`src/rtl/aes_round_sequencer.sv`:
```
// Control FSM that walks one AES block through the iterative round datapath.
// Requests each round key over req/ack, then strobes load, per-round enable, final-round flag and done.
module aes_round_sequencer #(
    parameter int unsigned NR = 10,
    parameter int unsigned CW = 4
) (
    input  logic          clock,
    input  logic          reset,
    input  logic          start,
    input  logic          decrypt,
    input  logic          abort,
    input  logic          key_ack,
    output logic          ready,
    output logic          busy,
    output logic          inv,
    output logic          key_req,
    output logic [CW-1:0] round_sel,
    output logic          load_state,
    output logic          round_en,
    output logic          final_round,
    output logic [CW-1:0] round,
    output logic          done
);

    localparam logic [CW-1:0] LAST_ROUND = CW'(NR);

    typedef enum logic [2:0] {
        S_IDLE,
        S_KEY0,
        S_INIT,
        S_KEYR,
        S_ROUND,
        S_DONE
    } state_e;

    state_e        state_q, state_d;
    logic [CW-1:0] round_q, round_d;
    logic          inv_q, inv_d;

    always_ff @(posedge clock or posedge reset) begin
        if (reset) begin
            state_q <= S_IDLE;
            round_q <= '0;
            inv_q   <= 1'b0;
        end else begin
            state_q <= state_d;
            round_q <= round_d;
            inv_q   <= inv_d;
        end
    end

    // Next-state: key fetch precedes every load/round step; abort overrides everything outside IDLE.
    always_comb begin
        state_d = state_q;
        round_d = round_q;
        inv_d   = inv_q;
        case (state_q)
            S_IDLE: begin
                if (start) begin
                    state_d = S_KEY0;
                    round_d = '0;
                    inv_d   = decrypt;
                end
            end
            S_KEY0: begin
                if (key_ack) begin
                    state_d = S_INIT;
                end
            end
            S_INIT: begin
                state_d = S_KEYR;
                round_d = CW'(1);
            end
            S_KEYR: begin
                if (key_ack) begin
                    state_d = S_ROUND;
                end
            end
            S_ROUND: begin
                if (round_q == LAST_ROUND) begin
                    state_d = S_DONE;
                end else begin
                    state_d = S_KEYR;
                    round_d = round_q + CW'(1);
                end
            end
            S_DONE: begin
                state_d = S_IDLE;
            end
            default: begin
                state_d = S_IDLE;
            end
        endcase
        if (abort && (state_q != S_IDLE)) begin
            state_d = S_IDLE;
            round_d = round_q;
        end
    end

    // Moore decode: outputs depend only on state and registered counters.
    always_comb begin
        ready       = (state_q == S_IDLE);
        busy        = (state_q != S_IDLE);
        inv         = inv_q;
        key_req     = (state_q == S_KEY0) || (state_q == S_KEYR);
        load_state  = (state_q == S_INIT);
        round_en    = (state_q == S_ROUND);
        final_round = (state_q == S_ROUND) && (round_q == LAST_ROUND);
        done        = (state_q == S_DONE);
        round       = round_q;
        round_sel   = inv_q ? (LAST_ROUND - round_q) : round_q;
    end

endmodule
```
`config.mk`:
```
export PLATFORM = ihp-sg13g2
export DESIGN_NAME = aes_round_sequencer
export DESIGN_NICKNAME = d
export VERILOG_FILES = /design/src/rtl/aes_round_sequencer.sv
export SDC_FILE = /design/constraint.sdc
export NUM_CORES = 1
export LEC_CHECK = 0
export BUFFER_PORTS_ARGS = -buffer_cell sg13g2_buf_2
export CAP_MARGIN = 20
export CORE_AREA = 25 25 88 91
export CTS_CLUSTER_SIZE = 6
export DETAILED_ROUTE_END_ITERATION = 8
export DIE_AREA = 0 0 113 116
export PLACE_DENSITY = 0.54
export REMOVE_ABC_BUFFERS = 1
export SLEW_MARGIN = 20
export SYNTH_ARGS = -nofsm -noshare
export SYNTH_HDL_FRONTEND = slang
export SYNTH_SLANG_ARGS = --single-unit
```
`constraint.sdc`:
```
create_clock -name clock -period 1.4 [get_ports clock]
set_clock_uncertainty 0.15 [all_clocks]
set_input_delay 0.07 -clock clock [delete_from_list [all_inputs] [get_ports clock]]
set_output_delay 0.07 -clock clock [all_outputs]
set_load 0.02 [all_outputs]
```
**Word-level counts from Yosys, hierarchy flattened**

Cells that the tools add are included.
W data, S select, Z words.

- Register bits: 8
- Bits of input ports: 6

- Add/sub/neg operators: 2
- Eq/ne operators: 11
- Muxes and demuxes: 10
- Bitwise operators: 1
- Reduce and logical (&&, ||, !) cells: 9

Operators by type and width:

| operator | count |
|---|---|
| $mux W3 | 5 |
| $pmux W3 S5 | 1 |
| $mux W4 | 3 |
| $pmux W4 S3 | 1 |
| $eq A3 B2 Y1 const B | 2 |
| $eq A3 B3 Y1 const B | 2 |
| $ne A3 B3 Y1 const B | 2 |
| $reduce_bool A3 Y1 | 2 |
| $add A4 B1 Y4 const B | 1 |
| $eq A4 B4 Y1 const B | 1 |
| $ne A2 B2 Y1 const B | 2 |
| $reduce_and A4 Y1 | 1 |
| $sub A4 B4 Y4 const A | 1 |
| $eq A3 B1 Y1 const B | 1 |
| $logic_not A3 Y1 | 1 |
| $ne A3 B2 Y1 const B | 1 |
| $reduce_and A3 Y1 | 1 |
| $logic_and A1 B1 Y1 | 2 |
| $reduce_and A2 Y1 | 1 |
| $logic_or A1 B1 Y1 | 1 |
| $not A1 Y1 | 1 |

**Longest topological paths before layout**

Gate-level depths: netlist of the first run.

- Depth after elaboration: 4
- Mapped depth: 5
- Depth with buffers taken out: 5

**Worst setup path after synthesis of the first run**

Ideal clock, no wire load.

- Path kind: reg-to-reg
- From: reg state_q[0]
- To: reg state_q[2]
- Arrival time: 0.725 ns
- Slack: 0.409 ns
- Stages on the path, launching flop included: 5
- Cell sequence: dfrbpq_1 nor2b_1 nand3_1 o21ai_1 and2_1

- Word-level cells in the longest chain between the ends: 4

Ends and longest elaborated chain:

| what | RTL line | RTL |
|---|---|---|
| from (decl) | 36 | `state_e state_q, state_d;` |
| from (signal assigned) | 46 | `state_q <= state_d;` |
| $reduce_bool A3 Y1 | 94 | `if (abort && (state_q != S_IDLE)) begin` |
| $logic_and A1 B1 Y1 | 94 |  |
| $ne A3 B3 Y1 (no source line) / $ne A3 B2 Y1 (equally long branches) | n/a |  |
| $reduce_and A3 Y1 (no source line) | n/a |  |

Parallel ways exist; a longest one is shown, timed or not.
A chain may end at the register's enable or synchronous reset.

**Worst setup path in the final report of the first run**

- From: in abort
- To: reg round_q[2], in the netlist round[2]

- Word-level cells in the longest chain between the ends: 3

Ends and longest elaborated chain:

| what | RTL line | RTL |
|---|---|---|
| from (decl) | 11 | `input logic abort,` |
| $logic_and A1 B1 Y1 | 94 |  |
| $not A1 Y1 (no source line) | n/a |  |
| $reduce_and A4 Y1 (no source line) | n/a |  |
| to (signal assigned) | 47 | `round_q <= round_d;` |
| to (decl) | 37 | `logic [CW-1:0] round_q, round_d;` |

Every way passes these cells.

==> results of run 1 <==
## timing repair
action	4_1_cts	5_1_grt
endpoints found under the hold margin	3	0
setup buffers	0	0
setup endpoints to repair	0	0
hold buffers	3	0
## where the power goes
part | switching (uW) | total (uW) | internal, uW
logic | 223 | 392 | 168
clock network | 44.8 | 87.3 | 42.3
registers | 52.9 | 436 | 383
## worst reg2reg max path, stage by stage (launching register included)
cell	delay (ps)
dfrbpq_1	270
nor2b_2	180
or3_1	90
nand3b_1	160
a21o_1	160
## cell type report
cell class	count	share of cell area, %
flip-flops and latches	8	30.9
clock buffers	3	2.15
inverters	8	3.58
repair buffers	27	20.6
multi-input cells	51	42.7
## kinds of logic after synthesis
logic type             count (synthesis)  share of synthesized area, %
AND/OR/NAND/NOR                       33                          31.7
AO/OA/AOI/OAI                         12                          12.6
buffers and inverters                 10                          7.55
flip-flops                             8                          38.9
XOR/XNOR                               4                          5.76
multiplexers                           2                          3.60
## metal layers
metal / vias up / part of all wire [%] / GRT usage [%] / wire (um)
Metal1: 297 / - / - / -
Metal2: 243 / 49 / 6.58 / 1140
Metal3: 12 / 49 / 4.40 / 1140
Metal4: 0 / 2.0 / 0 / 46
Metal5: - / 0 / 0 / 0
## cells in the mapped netlist
cell      instances
a21o_1            4
a21oi_1           1
a22oi_1           2
and2_1            2
and3_1            1
buf_1             1
buf_8             1
dfrbpq_1          8
inv_1             7
inv_2             1
mux2_1            2
nand2_1           4
nand2_2           1
nand2b_1          3
nand3_1           5
nand3b_1          2
nand4_1           4
nor2_1            3
nor2_2            1
nor2b_1           2
nor2b_2           2
nor3_1            1
o21ai_1           5
or2_1             1
or3_1             1
xnor2_1           4
## worst paths after layout
check / startpoint / endpoint / slack [ps] / cells after the start
setup / recovery: abort / round[2] / 270 / 6
hold / removal: start / round[0] / 110 / 4
setup reg to reg: state_q[2] / round[2] / 280 / 4
hold reg to reg: inv / inv / 210 / 1
max in group asynchronous: reset / round[3] / 910 / 2
min in group asynchronous: reset / inv / 160 / 2
## flip-flops by register name (all words and copies together), names as in the netlist
| register | cells |
|---|---|
| state_q | 3 |
| round | 4 |
| inv | 1 |
## stage by stage
stage	cell area, um^2	std cells
after detailed placement	1190	91
after floorplan	978	67
after global routing	1270	97
after global placement	1190	91
after CTS	1270	97
final	1270	97
==> flow_summary.json, run 1 <==
{
  "grt_start_max_net_pins": 9,
  "seqCellArea_um2": 392,
  "wirelength_mm": 2.32,
  "setup_slack_ps": 266,
  "power.density_nw_per_um2": 722,
  "slowest_stage": "dlygate4sd3_1",
  "final_util_pct": 31.6,
  "first_global_vias": 606,
  "fmax_mhz": 882,
  "overflow": 0,
  "tightest_slew_ps": 230,
  "pin_count": 22,
  "syn_inst": 69,
  "postRouteAntennaNets": 0,
  "hp-class": "input pin to register",
  "start_util_pct": 25.2,
  "end_kind": "register",
  "synth_top_cell_area_share_pct": 38.9,
  "num_rows": 17,
  "first_pass_iters": 4,
  "critical-path-top-delay-family": "buffers and inverters",
  "p_leak_uw": 0.175,
  "grtUsageTotal_pct": 2.69,
  "routedWlPerCell_um": 23.9,
  "path_class": "input pin to register",
  "die_y_um": 116,
  "cts_tree": "built",
  "path_buf_inv": 2,
  "hold-worst-slack_ps": 114,
  "ys_types": 26,
  "cp-start-kind": "input pin",
  "finalHoldViolations": 0,
  "tns_ps": 0,
  "syn_to_final_growth_pct": 25.5,
  "numClockSinks": 8,
  "status": "finished, final reports clean",
  "slowest_delay_ps": 360,
  "drive_above_1_share_pct": 29.9,
  "maxCapViolCount": 0,
  "clk_latency_ps": 150,
  "num_vias": 552,
  "h-tree-depth": 1,
  "fin_crit_ps": 1130,
  "cts_resized": 0,
  "dieArea_um2": 13100,
  "n_tap_cell": 0,
  "drt_iter0_drc": 99,
  "final_common_cell": "buf_2",
  "io_buffers": 21,
  "cts.path.max_buffers": 2,
  "grt_pass1_wl_mm": 3.77,
  "nFillCells": 284,
  "drv_fanout": 0,
  "yosysWarningCount": 1,
  "cp_cell_sequence": "dlygate4sd3_1 -> buf_2 -> nor2b_2 -> or3_1 -> nand3b_1 -> a21o_1",
  "yosysSeqAreaShare_pct": 38.9,
  "post-place-ws_ps": 283,
  "gp_congestion": 0.511,
  "relSlewSlack_pct": 90.8,
  "rsz0062_at_grt": "no",
  "yosys.area.top_type": "dfrbpq_1",
  "cp_data_arrival_time_ps": 1020,
  "synth.avg_cell_area_um2": 14.6,
  "multiInputGateArea_um2": 541,
  "route.detailed.drc": 0,
  "vdd_drop_max_mv": 5.10,
  "cp.required_ps": 1290,
  "antenna_cells": 0,
  "post-route-period-util_pct": 81.0,
  "finalSetupViolCount": 0,
  "dpl.hpwl_mm": 1.88,
  "avgViaCountPerCell": 5.69,
  "syn_area_um2": 1010,
  "antenna_found_initial": 0,
  "synth-seq-cells": 8,
  "cts.root.buffer_cell": "buf_2",
  "synth_top_cells_by_area": "dfrbpq_1, xnor2_1, a21o_1",
  "finalNetCount": 105,
  "cp_max_fo": 4,
  "cts.clk_slew.worst_paths_ps": 50,
  "die_width_um": 113,
  "mostFrequentLayoutCells": "buf_2, dfrbpq_1, inv_1",
  "slew_viol_final": 0,
  "cts_buffers": 3,
  "power_uw": 915,
  "core_area_um2": 4010
}
(Power assumes the default switching activity.)
==> run 2: changes to the inputs <==
Settings changed: ABC_AREA from default to 1, PLACE_DENSITY 0.54 to 0.55.
Clock period 1.4 ns to 1.14 ns, I/O delays scaled along.
==> flow_summary.json, run 2 <==
{
  "fmax_mhz": 956,
  "hold_depth": 3,
  "r2r-end": "round[0]",
  "avgViaCountPerCell": 5.28,
  "cp_data_arrival_time_ps": 930,
  "cts.path.max_buffers": 2,
  "route.detailed.drc": 0,
  "rsz0062_at_grt": "no",
  "first_pass_iters": 4,
  "p_leak_uw": 0.168,
  "finalSetupViolCount": 0,
  "drv_fanout": 0,
  "grt_use_metal4_pct": 0,
  "grt_pass1_wl_mm": 3.97,
  "postRouteAntennaNets": 0,
  "numClockSinks": 8,
  "r2r-start": "state_q[1]",
  "status": "finished, final reports clean",
  "clk_latency_ps": 150,
  "synth-seq-cells": 8,
  "cp-startpoint": "state_q[1]",
  "finalNetCount": 123,
  "antenna_found_initial": 0,
  "tightest_slew_ps": 205,
  "die_width_um": 113,
  "cts_tree": "built",
  "busiest_layer": "Metal2",
  "final_common_cell": "nand2_1",
  "die_y_um": 116,
  "syn_inst": 86,
  "overflow": 0,
  "end_kind": "register",
  "relSlewSlack_pct": 91.8,
  "grt_util_metal2_pct": 5.80,
  "post-route-period-util_pct": 91.7,
  "hp-class": "input pin to register",
  "wirelength_mm": 2.53,
  "r2r_cells": 7,
  "synth_top_flop_cell": "dfrbpq_1",
  "yosys.area.top_type": "dfrbpq_1",
  "mostFrequentLayoutCells": "nand2_1, buf_2, nor2_1",
  "num_vias": 607,
  "path_class": "register to register",
  "finalHoldViolations": 0,
  "gp_congestion": 0.536,
  "maxCapViolCount": 0,
  "cp.required_ps": 1020,
  "cts.root.buffer_cell": "buf_2",
  "routedWlPerCell_um": 22.0,
  "first_global_vias": 669,
  "dpl.hpwl_mm": 2.17,
  "io_buffers": 21,
  "grtUsageTotal_pct": 2.73,
  "critPathCapture": "round[0]",
  "largest_register_ffs": 4,
  "power_uw": 1350,
  "tns_ps": 0,
  "start_util_pct": 26.5,
  "r2r_slack_ps": 90,
  "ys_types": 17,
  "nFillCells": 293,
  "cts.clk_slew.worst_paths_ps": 50,
  "antenna_cells": 0,
  "pin_count": 22,
  "drt_iter0_drc": 28,
  "cp_max_fo": 7,
  "synth_most_common_cell": "nand2_1",
  "grt_start_max_net_pins": 9,
  "synth_top_cells_by_area": "dfrbpq_1, nand2_1, nor2_1",
  "yosysSeqAreaShare_pct": 36.9,
  "core_area_um2": 4010,
  "vdd_drop_max_mv": 3.27,
  "dieArea_um2": 13100,
  "h-tree-depth": 1,
  "cts_buffers": 3,
  "drive_above_1_share_pct": 35.7,
  "n_tap_cell": 0,
  "power.density_nw_per_um2": 998,
  "slew_viol_final": 0,
  "synth_common_cells": "nand2_1, nor2_1, dfrbpq_1, inv_1",
  "cp-start-kind": "register",
  "fin_crit_ps": 1050,
  "num_rows": 17,
  "synth.avg_cell_area_um2": 12.3,
  "yosysWarningCount": 1,
  "syn_to_final_growth_pct": 27.2,
  "synth_top_cell_area_share_pct": 36.9,
  "use_metal3_pct": 5.15,
  "syn_area_um2": 1060
}
-- run 2: cell count changes in the layout (fill, tap and decap cells not counted), sizes merged, moves of 2 or more --
cell,change
nand2,+27
nor2,+10
a21oi,+4
nand4,-4
nor2b,-4
o21ai,-4
a21o,-3
nor3,+3
a22oi,-2
and2,-2
nand3b,-2
xnor2,-2
-- run 2: area by class of cell --
type                            instances  area [um^2]  share of cell area [%]
Clock buffer                            3         27.2                    2.02
Inverter                                8         47.2                    3.49
Multi-Input combinational cell         69          622                    46.1
Sequential cell                         8          399                    29.6
Timing Repair Buffer                   27          254                    18.8
-- run 2: worst min-delay path by stage --
stage	start	to	slack, ps
floorplan	decrypt	inv	40
global placement	decrypt	inv	100
detailed placement	decrypt	inv	100
CTS	start	state_q[0]	8
global route	start	state_q[0]	20
finish	start	state_q[0]	10
-- run 2: critical path, stage by stage, from the launching register on --
cell,delay [ps]
dfrbpq_2,230
nor2_2,100
nand2_2,90
nand2_2,70
nand2_2,80
nor2_2,100
nand2_1,70
nand2_1,40
-- run 2: where the power goes --
part	internal, uW	switching [uW]	total [uW]
clock network	51.9	54.1	106
registers	493	91.5	585
logic	261	395	657
total	806	541	1350
-- run 2: cell families after synthesis --
kind of cell / share of synthesized area, %
compound gates: 6.32
mux: 3.42
flops: 36.9
xor+xnor: 2.74
simple gates: 45.5
buf+inv: 5.13
-- run 2: metrics by stage --
step                      cells  area [um^2]  worst slack [ps]  hold WS, ps  utilization, %
after floorplan              85         1050              39.8         38.2               -
after global placement      109         1270              95.5          102            31.6
after detailed placement    109         1270              75.3          102            31.6
after CTS                   114         1330              51.2         8.38            33.1
after global routing        115         1350              25.9         23.3            33.7
final                       115         1350              94.2         14.8            33.7
-- run 2: metal layers --
| metal | vias to the layer above | wire [um] | part of all wire, % |
|---|---|---|---|
| Metal3 | 0 | 1310 | 52 |
| Metal2 | 272 | 1220 | 48 |
| Metal5 | - | 0 | 0 |
| Metal1 | 335 | - | - |
| Metal4 | 0 | 0 | 0 |
-- run 2: what timing repair did --
action	4_1_cts	5_1_grt
hold buffers	2	0
endpoints found under the hold margin	2	0
setup endpoints to repair	0	9
gates resized for setup	0	6
setup buffers	0	1
